===== config.mk =====
export PLATFORM = asap7
export DESIGN_NAME = exe_muldiv_ctrl
export DESIGN_NICKNAME = d
export VERILOG_FILES = /design/src/rtl/exe_muldiv_ctrl_pkg.sv /design/src/rtl/exe_muldiv_ctrl_iter_step.sv /design/src/rtl/exe_muldiv_ctrl.sv
export SDC_FILE = /design/constraint.sdc
export NUM_CORES = 1
export LEC_CHECK = 0
export BUFFER_PORTS_ARGS = -buffer_cell BUFx2_ASAP7_75t_R
export CAP_MARGIN = 20
export CORE_UTILIZATION = 45
export CORNER = TC
export CTS_CLUSTER_SIZE = 40
export DETAILED_ROUTE_END_ITERATION = 8
export GPL_TIMING_DRIVEN = 1
export MAX_ROUTING_LAYER = M5
export PLACE_DENSITY_LB_ADDON = 0.08
export SETUP_SLACK_MARGIN = 10.0
export SLEW_MARGIN = 10
export SYNTH_ARGS = -nofsm -noshare
export SYNTH_HDL_FRONTEND = slang
export SYNTH_SLANG_ARGS = --single-unit

===== constraint.sdc =====
# times in ps, capacitances in fF
create_clock -name clk_i -period 660 [get_ports clk_i]
set_input_delay 165 -clock clk_i [delete_from_list [all_inputs] [get_ports clk_i]]
set_output_delay 165 -clock clk_i [all_outputs]
set_load 5 [all_outputs]

===== src/rtl/exe_muldiv_ctrl_pkg.sv =====
// ----------------------------------------------------------------------------
// exe_muldiv_ctrl_pkg
// Shared constants and types for the iterative RV32M multiply/divide unit:
// operand widths, R-type/M-extension decode constants, funct3 op codes,
// FSM state encoding and a small conditional-negate helper.
// ----------------------------------------------------------------------------
package exe_muldiv_ctrl_pkg;

    localparam int DATA_WIDTH  = 32;
    localparam int RDATA_WIDTH = 32;

    localparam logic [6:0] INST_TYPE_R_M = 7'b0110011;
    localparam logic [6:0] FUNCT7_M      = 7'b0000001;

    localparam logic [2:0] INST_MUL    = 3'b000;
    localparam logic [2:0] INST_MULH   = 3'b001;
    localparam logic [2:0] INST_MULHSU = 3'b010;
    localparam logic [2:0] INST_MULHU  = 3'b011;
    localparam logic [2:0] INST_DIV    = 3'b100;
    localparam logic [2:0] INST_DIVU   = 3'b101;
    localparam logic [2:0] INST_REM    = 3'b110;
    localparam logic [2:0] INST_REMU   = 3'b111;

    typedef enum logic [1:0] {
        ST_IDLE = 2'd0,
        ST_CALC = 2'd1,
        ST_DONE = 2'd2
    } state_t;

    // Two's-complement negate when neg is set.
    function automatic logic [31:0] negate_if(input logic neg, input logic [31:0] v);
        return neg ? (~v + 32'd1) : v;
    endfunction

endpackage


===== src/rtl/exe_muldiv_ctrl_iter_step.sv =====
// ----------------------------------------------------------------------------
// muldiv_iter_step
// Combinational single radix-2 step on the 64-bit product/remainder register.
//   Multiply: conditional add of the multiplicand into the upper half, then
//             shift right by one (carry enters bit 63).
//   Divide:   shift left by one, trial-subtract the divisor from the upper
//             half and restore on borrow; the quotient bit enters bit 0.
// Ports:
//   is_div   in  1   select divide step (present only with MULDIV_DIV_EN)
//   acc      in  64  current product/remainder register
//   operand  in  32  multiplicand or divisor magnitude
//   acc_next out 64  register value after one step
// Build option: MULDIV_DIV_EN enables the divide step.
// ----------------------------------------------------------------------------
module muldiv_iter_step (
`ifdef MULDIV_DIV_EN
    input  logic        is_div,
`endif
    input  logic [63:0] acc,
    input  logic [31:0] operand,
    output logic [63:0] acc_next
);

    logic [32:0] mul_sum;
`ifdef MULDIV_DIV_EN
    logic        div_ge;
    logic [31:0] div_diff;
`endif

    always_comb begin
        mul_sum  = {1'b0, acc[63:32]} + (acc[0] ? {1'b0, operand} : 33'd0);
        acc_next = {mul_sum, acc[31:1]};
`ifdef MULDIV_DIV_EN
        // The shifted partial remainder is 33 bits wide; when it is >= the
        // divisor the true difference fits in 32 bits, so a 32-bit subtract
        // of the low bits gives the exact result.
        div_ge   = acc[63:31] >= {1'b0, operand};
        div_diff = acc[62:31] - operand;
        if (is_div) begin
            acc_next = div_ge ? {div_diff, acc[30:0], 1'b1} : {acc[62:0], 1'b0};
        end
`endif
    end

endmodule


===== src/rtl/exe_muldiv_ctrl.sv =====
// ----------------------------------------------------------------------------
// exe_muldiv_ctrl
// Iterative RV32M multiply/divide unit for the execute stage. An accepted
// instruction takes 32 single-bit steps and presents its result as a
// one-cycle valid pulse 33 cycles after acceptance. Division by zero and
// signed overflow finish in one cycle.
// Ports:
//   clk_i        in  1   clock
//   rst_i        in  1   synchronous active-high reset
//   start_i      in  1   decode presents an instruction this cycle
//   inst_i       in  32  instruction word
//   op1_i/op2_i  in  32  rs1/rs2 operand values
//   flush_i      in  1   abort any operation in progress
//   busy_o       out 1   stall request
//   valid_o      out 1   result valid pulse
//   reg_wdata_o  out 32  result (zero when valid_o is low)
//   reg_we_o     out 1   register file write enable (= valid_o)
// Build option: MULDIV_DIV_EN enables DIV/DIVU/REM/REMU; without it only
// the multiply group is accepted.
// ----------------------------------------------------------------------------
module exe_muldiv_ctrl
    import exe_muldiv_ctrl_pkg::*;
(
    input  logic                   clk_i,
    input  logic                   rst_i,
    input  logic                   start_i,
    input  logic [RDATA_WIDTH-1:0] inst_i,
    input  logic [DATA_WIDTH-1:0]  op1_i,
    input  logic [DATA_WIDTH-1:0]  op2_i,
    input  logic                   flush_i,
    output logic                   busy_o,
    output logic                   valid_o,
    output logic [RDATA_WIDTH-1:0] reg_wdata_o,
    output logic                   reg_we_o
);

    state_t      state_reg, state_next;
    logic [4:0]  count_reg, count_next;
    logic [63:0] acc_reg, acc_next;
    logic [31:0] operand_reg, operand_next;
    logic [2:0]  funct3_reg, funct3_next;
    logic        neg_reg, neg_next;

    logic [6:0]  opcode;
    logic [6:0]  funct7;
    logic [2:0]  funct3;
    logic        unused_inst;

    assign opcode      = inst_i[6:0];
    assign funct3      = inst_i[14:12];
    assign funct7      = inst_i[31:25];
    assign unused_inst = ^{inst_i[24:15], inst_i[11:7]};

    logic op_ok;
`ifdef MULDIV_DIV_EN
    assign op_ok = 1'b1;
`else
    assign op_ok = ~funct3[2];
`endif

    logic accept;
    assign accept = start_i && !rst_i && !flush_i && (state_reg == ST_IDLE) &&
                    (opcode == INST_TYPE_R_M) && (funct7 == FUNCT7_M) && op_ok;

    // Operand magnitudes and result sign. MUL returns the low word, which is
    // sign-agnostic, so it runs unsigned. A remainder takes the dividend sign.
    logic        op1_neg, op2_neg, neg_result;
    logic [31:0] mag1, mag2;

    always_comb begin
        op1_neg    = op1_i[31] && (funct3 inside {INST_MULH, INST_MULHSU, INST_DIV, INST_REM});
        op2_neg    = op2_i[31] && (funct3 inside {INST_MULH, INST_DIV, INST_REM});
        mag1       = negate_if(op1_neg, op1_i);
        mag2       = negate_if(op2_neg, op2_i);
        neg_result = (funct3 == INST_REM) ? op1_neg : (op1_neg ^ op2_neg);
    end

`ifdef MULDIV_DIV_EN
    logic div_zero, div_ovf;
    assign div_zero = funct3[2] && (op2_i == 32'h0);
    assign div_ovf  = ((funct3 == INST_DIV) || (funct3 == INST_REM)) &&
                      (op1_i == 32'h8000_0000) && (op2_i == 32'hFFFF_FFFF);
`endif

    logic [63:0] step_acc;

    muldiv_iter_step u_step (
`ifdef MULDIV_DIV_EN
        .is_div   (funct3_reg[2]),
`endif
        .acc      (acc_reg),
        .operand  (operand_reg),
        .acc_next (step_acc)
    );

    always_comb begin
        state_next   = state_reg;
        count_next   = count_reg;
        acc_next     = acc_reg;
        operand_next = operand_reg;
        funct3_next  = funct3_reg;
        neg_next     = neg_reg;
        busy_o       = 1'b0;
        valid_o      = 1'b0;
        case (state_reg)
            ST_IDLE: begin
                if (accept) begin
                    busy_o       = 1'b1;
                    funct3_next  = funct3;
                    operand_next = mag2;
                    acc_next     = {32'h0, mag1};
                    neg_next     = neg_result;
                    count_next   = 5'd0;
                    state_next   = ST_CALC;
`ifdef MULDIV_DIV_EN
                    // Special cases preload the final quotient (low half)
                    // and remainder (high half) and skip the iteration.
                    if (div_zero) begin
                        acc_next   = {op1_i, 32'hFFFF_FFFF};
                        neg_next   = 1'b0;
                        state_next = ST_DONE;
                    end else if (div_ovf) begin
                        acc_next   = {32'h0, 32'h8000_0000};
                        neg_next   = 1'b0;
                        state_next = ST_DONE;
                    end
`endif
                end
            end
            ST_CALC: begin
                busy_o     = 1'b1;
                acc_next   = step_acc;
                count_next = count_reg + 5'd1;
                if (count_reg == 5'd31) begin
                    state_next = ST_DONE;
                end
            end
            ST_DONE: begin
                valid_o    = 1'b1;
                state_next = ST_IDLE;
            end
            default: state_next = ST_IDLE;
        endcase
        if (flush_i) begin
            state_next = ST_IDLE;
            count_next = 5'd0;
        end
    end

    always_ff @(posedge clk_i) begin
        if (rst_i) begin
            state_reg   <= ST_IDLE;
            count_reg   <= 5'd0;
            acc_reg     <= 64'h0;
            operand_reg <= 32'h0;
            funct3_reg  <= 3'b000;
            neg_reg     <= 1'b0;
        end else begin
            state_reg   <= state_next;
            count_reg   <= count_next;
            acc_reg     <= acc_next;
            operand_reg <= operand_next;
            funct3_reg  <= funct3_next;
            neg_reg     <= neg_next;
        end
    end

    // Sign fix-up and word selection.
    logic [63:0] prod_fix;
    logic [31:0] result;

    always_comb begin
        prod_fix = neg_reg ? (~acc_reg + 64'd1) : acc_reg;
        case (funct3_reg)
            INST_MUL:                           result = prod_fix[31:0];
            INST_MULH, INST_MULHSU, INST_MULHU: result = prod_fix[63:32];
            INST_DIV, INST_DIVU:                result = negate_if(neg_reg, acc_reg[31:0]);
            INST_REM, INST_REMU:                result = negate_if(neg_reg, acc_reg[63:32]);
            default:                            result = 32'h0;
        endcase
    end

    assign reg_we_o    = valid_o;
    assign reg_wdata_o = valid_o ? result : '0;

endmodule


[Yosys cells after proc, flatten, opt, wreduce, memory -nomap -nowiden]
Index checks and enable logic that the tools add are counted.
Word-level totals
  logic and storage cells: 79
  output and inout port bits: 35
  flip-flop bits (word level): 107
Cells by class
  equal/unequal tests: 18
  bitwise operators: 7
  muxes and demuxes: 19
  $add $sub $neg: 7
  reduce and logical (&&, ||, !) cells: 22
Operator list (count)
  two-way mux 32 bit: 6
  adder 32 x 1 -> 32 bit (second input constant): 4
  two-way mux 64 bit: 2
  NOT 32 bit: 4
  case mux 32 bit (4 select lines): 1
  case mux 64 bit (2 select lines): 1
  adder 64 x 1 -> 64 bit (second input constant): 1
  NOT 64 bit: 1
  adder 32 x 33 -> 33 bit: 1
  == test 3 bit (second input constant): 6
  case mux 5 bit (2 select lines): 1
  == test 3 x 2 -> 1 bit (second input constant): 3
  logical AND 1 bit: 8
  == test 7 x 1 -> 1 bit (second input constant): 1
  == test 7 x 6 -> 1 bit (second input constant): 1
  == test 3 x 1 -> 1 bit (second input constant): 2
  AND reduction 2 bit: 3
  OR reduction 2 bit: 3
  adder 5 x 1 -> 5 bit (second input constant): 1
  == test 5 bit (second input constant): 1
  two-way mux 5 bit: 1
  two-way mux 2 bit: 2
  != test 2 bit (second input constant): 2
  case mux 2 bit (2 select lines): 1
  13 further kinds: 16

[Logic depth before layout (Yosys ltp)]
Gate-level depths: netlist (run 1).
  depth in word-level cells: 9
  depth in mapped cells: 16
  gate-level depth less buffers: 12

[Cells and area by module]
Synthesis (run 1) repeated with hierarchy kept, for this count alone.
Second synthesis, totals
  cells, all modules: 1857
  area, all modules: 208.013 µm²
By module, submodules not included
  exe_muldiv_ctrl: cells an instance 1249, seq. area each 31.201 µm², instances 1, area each 145.902 µm²
  muldiv_iter_step: cells an instance 608, seq. area each 0.000 µm², instances 1, area each 62.111 µm²

[Least setup slack after synthesis (run 1)]
OpenSTA, ideal clock, no wires.
  kind: in2out
  from: input port inst_i[4]
  to: output port busy_o
  cell stages on the path: 9
  arrival: 458.0 ps
  data required time: 495.0 ps
  buffers on the path: 2
  setup slack: 37.0 ps
  cell sequence: AND4x1 > INVx1 > OR5x1 > OR5x1 > OR2x2 > BUFx2 > AND2x2 > INVx2 > BUFx2
Between the ends
  cells in the longest elaborated chain, start to end: 6
RTL lines
  from (decl): line exe_muldiv_ctrl.sv:27  | input logic [RDATA_WIDTH-1:0] inst_i,
  == test 7 x 6 -> 1 bit: line exe_muldiv_ctrl.sv:63  | (opcode == INST_TYPE_R_M) && (funct7 == FUNCT7_M) && op_ok;
  logical AND 1 bit: line exe_muldiv_ctrl.sv:62  | assign accept = start_i && !rst_i && !flush_i && (state_reg == ST_IDLE) &&
  logical AND 1 bit (2 in a row): line exe_muldiv_ctrl.sv:63
  two-way mux 1 bit: line exe_muldiv_ctrl.sv:107  | if (accept) begin
  case mux 1 bit (2 select lines): line exe_muldiv_ctrl.sv:105  | case (state_reg)
  to (decl): line exe_muldiv_ctrl.sv:31  | output logic busy_o,
Every way passes these cells.

[Worst setup path in the final report (run 1)]
  from: register acc_reg[3]
  to: output port reg_wdata_o[23]
Between the ends
  cells in the longest elaborated chain, start to end: 5
  elaborated cells on any way between the ends: 8
  classes of those cells: add/sub: 2; mux: 4; bitwise: 2
RTL lines
  from (decl): line exe_muldiv_ctrl.sv:39  | logic [63:0] acc_reg, acc_next;
  from (signal assigned): line exe_muldiv_ctrl.sv:161  | acc_reg <= acc_next;
  NOT 64 bit or NOT 32 bit (tied branches): line exe_muldiv_ctrl.sv:173, exe_muldiv_ctrl_pkg.sv:32
  adder 64 x 1 -> 64 bit or adder 32 x 1 -> 32 bit (tied branches): line exe_muldiv_ctrl.sv:173, exe_muldiv_ctrl_pkg.sv:32
  two-way mux 64 bit or two-way mux 32 bit (tied branches): line exe_muldiv_ctrl.sv:173, exe_muldiv_ctrl_pkg.sv:32
  case mux 32 bit (4 select lines) (*): line exe_muldiv_ctrl.sv:174  | case (funct3_reg)
  two-way mux 32 bit (*): line exe_muldiv_ctrl.sv:184  | assign reg_wdata_o = valid_o ? result : '0;
  to (decl): line exe_muldiv_ctrl.sv:33  | output logic [RDATA_WIDTH-1:0] reg_wdata_o,
Every way passes the cells marked *; elsewhere a longest branch is shown, timed or not.

==> flow_summary.yaml, run 1 <==
global_route:
  grt_pass1_vias: 12100
  track_usage: 0.147
  overflow: 0
  grt_pass1_wl_mm: 6.56
  grt_max_degree: 77
synthesis:
  synth_simple_gate_area_frac: 0.276
  synth_area_sq_um: 168
  synth_compound_area_frac: 0.310
  synthXorXnorAreaFrac: 0.149
  synth_comb_area_leader: "compound AO/OA/AOI/OAI gates"
  syn_inst: 1430
  synth_seq_cells: 107
  yosys-top-cells-area: "DFFHQNx1 (19%), XNOR2x2 (8.7%), AO21x1 (7.3%)"
  synthFlopType: "DFFHQNx1"
  ys_warn_count: 1
  synthArstFlopShare: 0
  ys_seq_area_frac: 0.185
  synth_nets: 1531
  synth_cell_type_count: 40
  yosys.area_share.adder: 0.0121
  synth_top_area_share: 0.185
  syn_area_per_cell_sq_um: 0.118
  post-synth-top-area-cell: "DFFHQNx1"
detailed_routing:
  drt_pass1_iterations: 4
  routed_via_density: 8.25
  drc: 0
  ant_nets: 0
  vias: 13600
  routed_wirelength_mm: 4.36
  drt_iter0_markers: 314
  routedWlPerCell_um: 2.65
setup_path:
  start_kind: "flop"
  path_class: "flop to primary output"
  critical_path_required_ps: 495
  crit_top_cell: "AND5x2"
  reg2regPathDepth: 13
  r2r_end: "acc_reg[57]"
  timing.rr.start: "acc_reg[0]"
  crit_arrival_ps: 484
  path_cells: "AND5x2 > AND4x1 > AND5x2 > AND3x1 > AND4x2 > AO21x1 > XOR2x2 > AO222x2 > AND2x4 > BUFx6f"
  critPathSlowestCell: "DFFHQNx1"
  critPathCaptureType: "primary output"
  critPathMaxStageDelay_ps: 63
  cp_max_fo: 6
  worst-r2r-setup-slack_ps: 122
placed_design:
  gp_congestion: 0.663
  io_buffers: 119
  place_hpwl_mm: 3.30
  dpl.cell_count: 1615
  dpl_cell_area_sq_um: 177
power:
  ir_worst_vdd_uv: 1170
  p_leak_nw: 201
  pwr_density_cell_nw_per_um2: 2000
sta:
  rsz0062_at_grt: "true"
  maxSlewViolCount: 0
  fmax_mhz: 1540
  hold_viol: 0
  slew-limit-headroom: 0.233
  skew_ps: 8.11
  worst_slew_pin_slew_ps: 245
  timing.final.crit_share: 0.984
  finalSetupViolCount: 0
  period_needed_ps: 649
floorplanning:
  dieArea_sq_um: 456
  core_area_sq_um: 370
  fp.dieH_um: 21.3
  start_util: 0.456
  die_w_um: 21.3
  design.portCount: 135
  rows: 71
cells_and_area:
  num-nets-final: 1601
  antenna_cells: 0
  fin_cells: 1647
  fillers: 2082
  final_area_sq_um: 182
  largest_reg_flops: 64
  drive_gt1_frac: 0.464
  syn_to_final_growth_pct: 7.86
clock_tree:
  cts_buffers: 9
  clockBufferDepth: 2
  cts_root_buffer: "BUFx4"
  clk_latency_ps: 75
  htree_num_levels: 3
  cts_hold_buf: 0
  path_clk_slew_ps: 33
  cts_sinks: 107
  cts_tree: "built"
outcome:
  status: "finished clean"
hold_path:
  hp-class: "flop to flop"
  worstHoldStart: "funct3_reg[2]"
  min_path_cells: 2
  min_to: "funct3_reg[2]"
run:
  drv_cap: 0
-- synthesized netlist by cell type (12+ instances only) --
library cell	n
OAI22x1	38
OAI21x1	29
AOI21x1	24
XNOR2x2	91
OR3x1	71
OA21x2	95
AND5x1	13
OR4x1	12
AND4x1	33
AO32x1	33
OA211x2	46
OR2x2	42
AND3x1	70
NOR2x1	77
OA22x2	12
INVx1	59
BUFx2	120
DFFHQNx1	107
MAJx2	14
XOR2x2	61
AO221x1	12
AO21x1	141
NAND2x1	67
AND2x2	112
-- worst max-delay path, delay by kind of cell (launching register included) --
family	cells	cell delay [ps]
AOI/OAI and AO/OA	2	66
xor gates and xnor gates	1	27
buffers and inverters	1	19
DFF	1	63
and+or+nand+nor	6	232
-- metal layers --
metal / GRT usage / routed length (um)
M2: 0.288 / 1920
M3: 0.217 / 2030
M4: 0.0262 / 335
M5: 0.0169 / 79
M6: - / 0
M7: - / 0
-- area by class of cell --
| class | count | area (sq um) | share of cell area |
|---|---|---|---|
| Clock buffer | 12 | 1.55 | 0.00851 |
| Clock inverter | 4 | 0.671 | 0.00369 |
| Inverter | 60 | 2.65 | 0.0146 |
| Multi-Input combinational cell | 1144 | 127 | 0.698 |
| Sequential cell | 107 | 31.3 | 0.172 |
| Tap cell | 142 | 4.14 | 0.0228 |
| Timing Repair Buffer | 178 | 14.5 | 0.0800 |
-- placed cells by master, fill, tap and decap left out, types with 8 or more instances in the layout --
cell and instances:
DFFHQNx1 101, AO32x1 33, OR2x2 41, BUFx3 56
NAND2x1 67, AND2x2 111, AND4x1 32, OA21x2 95
NOR2x1 77, BUFx2 112, XNOR2x2 91, AND3x1 68
AND5x1 10, BUFx4 9, BUFx6f 9, OR3x1 71
INVx1 58, OAI22x1 38, OA211x2 46, OR4x1 12
AO22x1 8, AOI21x1 24, AO21x1 139, MAJx2 14
AO221x1 12, XOR2x2 61, OA22x2 12, OAI21x1 29
-- how the worst max path moves through the flow --
stage               startpoint  slack, ps              end
detailed placement  acc_reg[1]         46  reg_wdata_o[26]
floorplan            inst_i[4]         37           busy_o
global route        acc_reg[3]         -5  reg_wdata_o[23]
global placement    acc_reg[1]         47  reg_wdata_o[26]
finish              acc_reg[3]         11  reg_wdata_o[23]
CTS                 acc_reg[0]          8  reg_wdata_o[23]
-- timing repair --
item / CTS / global route
setup endpoints to repair: 29 / 18
resized for setup: 23 / 7
pin swaps: 14 / 7
cloned: 1 / 0
setup buffers: 14 / 1
-- cell families (layout without fill, tap and decap cells) --
| logic type | Yosys count | in the layout |
|---|---|---|
| AOI/OAI and AO/OA | 462 | 462 |
| xor gates and xnor gates | 156 | 156 |
| adders and majority gates | 15 | 15 |
| buffers and inverters | 180 | 254 |
| DFF | 107 | 107 |
| and+or+nand+nor | 510 | 511 |
-- power by group --
group	leakage (nW)	internal, mW	switching, mW	total, mW
logic	175	0.0299	0.0224	0.0525
registers	23.7	0.190	0.00000151	0.190
clock network	2.60	0.0485	0.0728	0.121
-- per-stage QoR --
step | utilization | hold WS [ps] | TNS (ps) | worst slack, ps | power, mW
detailed placement | 0.478 | 68.2 | 0 | 46.0 | 0.252
CTS | 0.491 | 67.8 | 0 | 7.86 | 0.366
floorplan | - | 66.0 | 0 | 37.0 | 0.235
global route | 0.491 | 70.5 | -11.9 | -4.66 | 0.374
global placement | 0.478 | 68.0 | 0 | 46.8 | 0.251
finish | 0.491 | 68.0 | 0 | 10.7 | 0.364
No activity file was read; power rests on OpenSTA's default activity.
==> inputs of run 2 (changes only) <==
--- a/config.mk
+++ b/config.mk
@@ -5,6 +5,7 @@
 export SDC_FILE = /design/constraint.sdc
 export NUM_CORES = 1
 export LEC_CHECK = 0
+export ABC_AREA = 1
 export BUFFER_PORTS_ARGS = -buffer_cell BUFx2_ASAP7_75t_R
 export CAP_MARGIN = 20
 export CORE_UTILIZATION = 45
@@ -19,3 +20,4 @@
 export SYNTH_ARGS = -nofsm -noshare
 export SYNTH_HDL_FRONTEND = slang
 export SYNTH_SLANG_ARGS = --single-unit
+export TNS_END_PERCENT = 20
==> run 2 against run 1 <==
Clock-buffer cell count is 2 lower. Sequential share of layout area down 2.9 points. Fmax increased by 4.6%. Final cell count is 30% higher. Critical path depth grew 1. Clock power up 20%. First-iteration DRC count decreased by 32%. Largest cell class unchanged.
==> flow_summary.yaml, run 2 <==
outcome:
  status: "finished clean"
setup_path:
  path_class: "flop to primary output"
  critPathCaptureType: "primary output"
  reg2regPathDepth: 13
  crit_arrival_ps: 456
  r2r_end: "acc_reg[60]"
  timing.rr.start: "acc_reg[0]"
  worst-r2r-setup-slack_ps: 180
  start_kind: "flop"
  cp_max_fo: 9
  critical_path_required_ps: 495
cells_and_area:
  fillers: 2603
  final_common_cell: "AOI21x1"
  final_cell_mix: "AOI21x1 (259), INVx1 (241), NAND2x1 (235)"
  syn_to_final_growth_pct: 5.56
  drive_gt1_frac: 0.229
  num-nets-final: 2080
  largest_reg_flops: 64
  antenna_cells: 0
  final_util: 0.478
clock_tree:
  cts_buffers: 9
  path_clk_slew_ps: 23
  clk_latency_ps: 62
  cts_setup_buffers: 0
  clockBufferDepth: 2
  cts_tree: "built"
  cts_resized: 0
  cts_sinks: 107
  htree_num_levels: 3
  cts_hold_buf: 0
  cts_root_buffer: "BUFx8"
floorplanning:
  die_w_um: 23.4
  start_util: 0.453
  fp.dieH_um: 23.4
  core_area_sq_um: 456
  design.portCount: 135
  dieArea_sq_um: 549
  rows: 79
synthesis:
  ys_seq_area_frac: 0.151
  synthArstFlopShare: 0
  ys_warn_count: 1
  post-synth-top-area-cell: "DFFHQNx1"
  synth_top_area_share: 0.151
  syn_area_per_cell_sq_um: 0.108
  synth_nets: 2013
  synth_seq_cells: 107
  synth_area_sq_um: 207
  synthTopCellsByCount: "AOI21x1 (259), INVx1 (243), NAND2x1 (235)"
  yosys.cell_count.top_type: "AOI21x1"
  syn_inst: 1912
  synthFlopType: "DFFHQNx1"
  synth_cell_type_count: 38
  yosys-top-cells-area: "DFFHQNx1 (15%), AOI21x1 (15%), NAND2x1 (9.9%)"
sta:
  final.setup.tns_ps: 0
  finalSetupViolCount: 0
  slew-limit-headroom: 0.215
  worst_slew_pin_slew_ps: 251
  skew_ps: 5.21
  rsz0062_at_grt: "false"
  fmax_mhz: 1610
  period_needed_ps: 621
  maxSlewViolCount: 0
  timing.final.crit_share: 0.941
  hold_viol: 0
power:
  ir_worst_vdd_uv: 1130
  p_leak_nw: 213
  pwr_density_cell_nw_per_um2: 1800
global_route:
  busiest_layer: "M2"
  use_m3: 0.227
  overflow: 0
  grt_pass1_wl_mm: 8.34
  track_usage: 0.158
  grt_pass1_vias: 14500
  m4_usage: 0.0227
  grt_max_degree: 81
  use_m2: 0.322
hold_path:
  min_to: "state_reg[1]"
  worstHoldStart: "count_reg[4]"
  min_path_cells: 2
  hp-class: "flop to flop"
placed_design:
  place_hpwl_mm: 4.62
  io_buffers: 119
  gp_congestion: 0.687
run:
  drv_cap: 0
detailed_routing:
  drt_pass1_iterations: 4
  ant_nets: 0
  vias: 16300
  drt_iter0_markers: 212
  routedWlPerCell_um: 2.61
  drc: 0
  routed_via_density: 7.60
  routed_wirelength_mm: 5.59
==> run 2: worst max-delay path by stage <==
| stage | start | endpoint | cells past startpoint |
|---|---|---|---|
| finish | acc_reg[1] | reg_wdata_o[3] | 11 |
| detailed placement | start_i | busy_o | 8 |
| global route | acc_reg[1] | reg_wdata_o[30] | 12 |
| global placement | start_i | busy_o | 8 |
| floorplan | rst_i | busy_o | 8 |
| CTS | acc_reg[1] | reg_wdata_o[3] | 11 |
==> run 2: power by group <==
group          switching (mW)  leakage, nW  total (mW)  internal (mW)
sequential         0.00000118         23.5       0.191          0.191
clock                  0.0845         3.47       0.145         0.0608
combinational          0.0312          186      0.0567         0.0252
==> run 2: stage by stage <==
stage	setup slack (ps)	hold WS [ps]	cells	cell area, sq um	power (mW)
after detailed placement	106	65.2	2126	215	0.256
after global placement	106	64.8	2126	215	0.255
after CTS	41.7	65.0	2142	218	0.395
after global routing	22.7	67.5	2142	218	0.403
after floorplan	128	63.8	1912	207	0.239
final	39.1	64.9	2142	218	0.393
==> run 2: worst max-delay path: stages, from the launching register on <==
cell and delay, ps:
DFFHQNx1 64, AND3x4 39, INVx4 10, NOR2x2 19
NAND2x2 26, NOR2x2 22, AOI21x1 58, INVx1 42
OA21x2 32, OA21x2 18, OA21x2 27, BUFx2 29
==> run 2: area by class of cell <==
class / instances / area (sq um) / share of cell area
multi-input cells: 1476 / 158 / 0.722
flip-flops and latches: 107 / 31.2 / 0.143
inverters: 248 / 11.0 / 0.0505
repair buffers: 137 / 10.6 / 0.0484
well taps: 158 / 4.61 / 0.0211
clock buffers: 10 / 1.78 / 0.00816
clock inverters: 6 / 1.41 / 0.00648
==> run 2: kinds of logic (layout without fill, tap and decap cells) <==
logic type | after synthesis | in the layout | synth area share
AOI/OAI and AO/OA | 654 | 654 | 0.355
xor gates and xnor gates | 98 | 98 | 0.0761
DFF | 107 | 107 | 0.151
adders and majority gates | 1 | 1 | 0.000988
buffers and inverters | 329 | 401 | 0.0867
and+or+nand+nor | 723 | 723 | 0.331
==> run 2: layer usage <==
metal  wire [um]  vias up
M1             -     6455
M2          2570     9003
M3          2530      754
M4           410       62
M5            76        0
M6             0        0
M7             0        -
==> inputs of run 3 (changes only) <==
--- a/config.mk
+++ b/config.mk
@@ -8,6 +8,7 @@
 export ABC_AREA = 1
 export BUFFER_PORTS_ARGS = -buffer_cell BUFx2_ASAP7_75t_R
 export CAP_MARGIN = 20
+export CORE_MARGIN = 2
 export CORE_UTILIZATION = 45
 export CORNER = TC
 export CTS_CLUSTER_SIZE = 40
==> run 3 against run 2 <==
Fmax fell by 3.0%. Total power shrank 2.3%. Hold slack better by 1.9 ps. Sequential cell count stayed put. Register-to-register slack is essentially flat. Final cell count barely moved. Clock skew fell by 0.28 ps. Clock power is 6% lower. Sequential power about the same. Non-clock buffer count rose by 1. Largest cell class unchanged.
==> flow_summary.yaml, run 3 (synthesized netlist as in run 2, its figures left out) <==
global_route:
  overflow: 0
  use_m2: 0.268
  use_m3: 0.185
  grt_pass1_wl_mm: 8.43
  m4_usage: 0.0383
  grt_max_degree: 80
  track_usage: 0.136
  grt_pass1_vias: 14500
  busiest_layer: "M2"
cells_and_area:
  antenna_cells: 0
  fillers: 2608
  final_cell_mix: "AOI21x1 (259), INVx1 (241), NAND2x1 (235)"
  num-nets-final: 2081
  largest_reg_flops: 64
  final_common_cell: "AOI21x1"
  final_util: 0.484
  syn_to_final_growth_pct: 5.33
  drive_gt1_frac: 0.229
floorplanning:
  rows: 78
  start_util: 0.460
  design.portCount: 135
  core_area_sq_um: 449
  dieArea_sq_um: 647
  die_w_um: 25.4
  fp.dieH_um: 25.4
detailed_routing:
  drc: 0
  vias: 16400
  routed_via_density: 7.67
  routed_wirelength_mm: 5.69
  ant_nets: 0
  drt_iter0_markers: 251
  routedWlPerCell_um: 2.66
  drt_pass1_iterations: 4
setup_path:
  critical_path_required_ps: 495
  start_kind: "flop"
  critPathCaptureType: "primary output"
  crit_arrival_ps: 475
  path_class: "flop to primary output"
  cp_max_fo: 49
clock_tree:
  clockBufferDepth: 2
  clk_latency_ps: 62
  cts_root_buffer: "BUFx8"
  path_clk_slew_ps: 21
  cts_tree: "built"
  htree_num_levels: 3
  cts_hold_buf: 0
  cts_resized: 0
  cts_sinks: 107
  cts_setup_buffers: 0
  cts_buffers: 9
sta:
  fmax_mhz: 1560
  finalSetupViolCount: 0
  worst_slew_pin_slew_ps: 248
  hold_viol: 0
  skew_ps: 4.93
  slew-limit-headroom: 0.226
  final.setup.tns_ps: 0
  rsz0062_at_grt: "false"
  timing.final.crit_share: 0.970
  maxSlewViolCount: 0
  period_needed_ps: 640
placed_design:
  gp_congestion: 0.681
  io_buffers: 119
  place_hpwl_mm: 4.72
power:
  power_switching_mw: 0.112
  p_int_mw: 0.271
  switching_share: 0.293
  p_leak_nw: 212
  ir_worst_vdd_uv: 1140
  pwr-share-comb: 0.148
  pwr_density_cell_nw_per_um2: 1760
  p_clk_frac: 0.355
  p_seq_frac: 0.497
hold_path:
  hp-class: "flop to flop"
outcome:
  status: "finished clean"
run:
  drv_cap: 0
==> run 3: cell count changes in the layout (fill, tap and decap cells not counted), sizes merged <==
cell,delta
CKINVDC,-1
INV,+1
BUF,+1
==> run 3: metal layers <==
layer | wire length, um | vias to the layer above | share of wire
M7 | 0 | - | 0
M4 | 654 | 72 | 0.11
M3 | 2440 | 874 | 0.43
M6 | 0 | 0 | 0
M1 | - | 6457 | -
M2 | 2480 | 9023 | 0.43
M5 | 127 | 0 | 0.022
==> run 3: area by class of cell <==
type                       instances  area, sq um  share of cell area
timing repair buffer             138         10.5              0.0484
sequential                       107         31.2               0.144
tap                              156         4.55              0.0209
clock inverter                     6         1.14             0.00523
inverter                         248         11.0              0.0506
clock buffer                      10         1.65             0.00757
multi-input combinational       1476          158               0.724
==> run 3: final timing paths <==
kind / endpoint / startpoint / slack (ps) / cells after the start
worst min-delay path: count_reg[2] / count_reg[2] / 67 / 2
worst max-delay path: reg_wdata_o[6] / neg_reg / 20 / 8
worst min register to register: count_reg[2] / count_reg[2] / 67 / 2
worst max register to register: acc_reg[62] / acc_reg[0] / 179 / 13
==> run 3: worst max-delay path: stages (launching register included) <==
cell	delay, ps
DFFHQNx2	61
BUFx3	70
AOI21x1	85
NAND2x2	43
INVx4	22
OR3x1	35
NAND2x1	16
AOI21x1	13
BUFx2	34
==> run 3: through the flow <==
step / area [sq um] / cells / setup WS (ps) / power (mW) / hold slack, ps
2_1_floorplan: 207 / 1912 / 128 / 0.239 / 63.8
3_3_place_gp: 215 / 2125 / 99.9 / 0.255 / 65.3
3_5_place_dp: 215 / 2125 / 99.8 / 0.256 / 66.2
4_1_cts: 218 / 2141 / 25.3 / 0.386 / 66.8
5_1_grt: 218 / 2141 / 11.7 / 0.394 / 68.7
6_report: 218 / 2141 / 20.1 / 0.384 / 66.8
==> run 3: power groups by stage <==
stage                     clock (mW)  combinational (mW)  sequential (mW)
after floorplan                    0              0.0402            0.199
after global placement             0              0.0563            0.199
after detailed placement           0              0.0568            0.199
after CTS                      0.138              0.0568            0.191
after global routing           0.144              0.0594            0.191
final                          0.136              0.0566            0.191
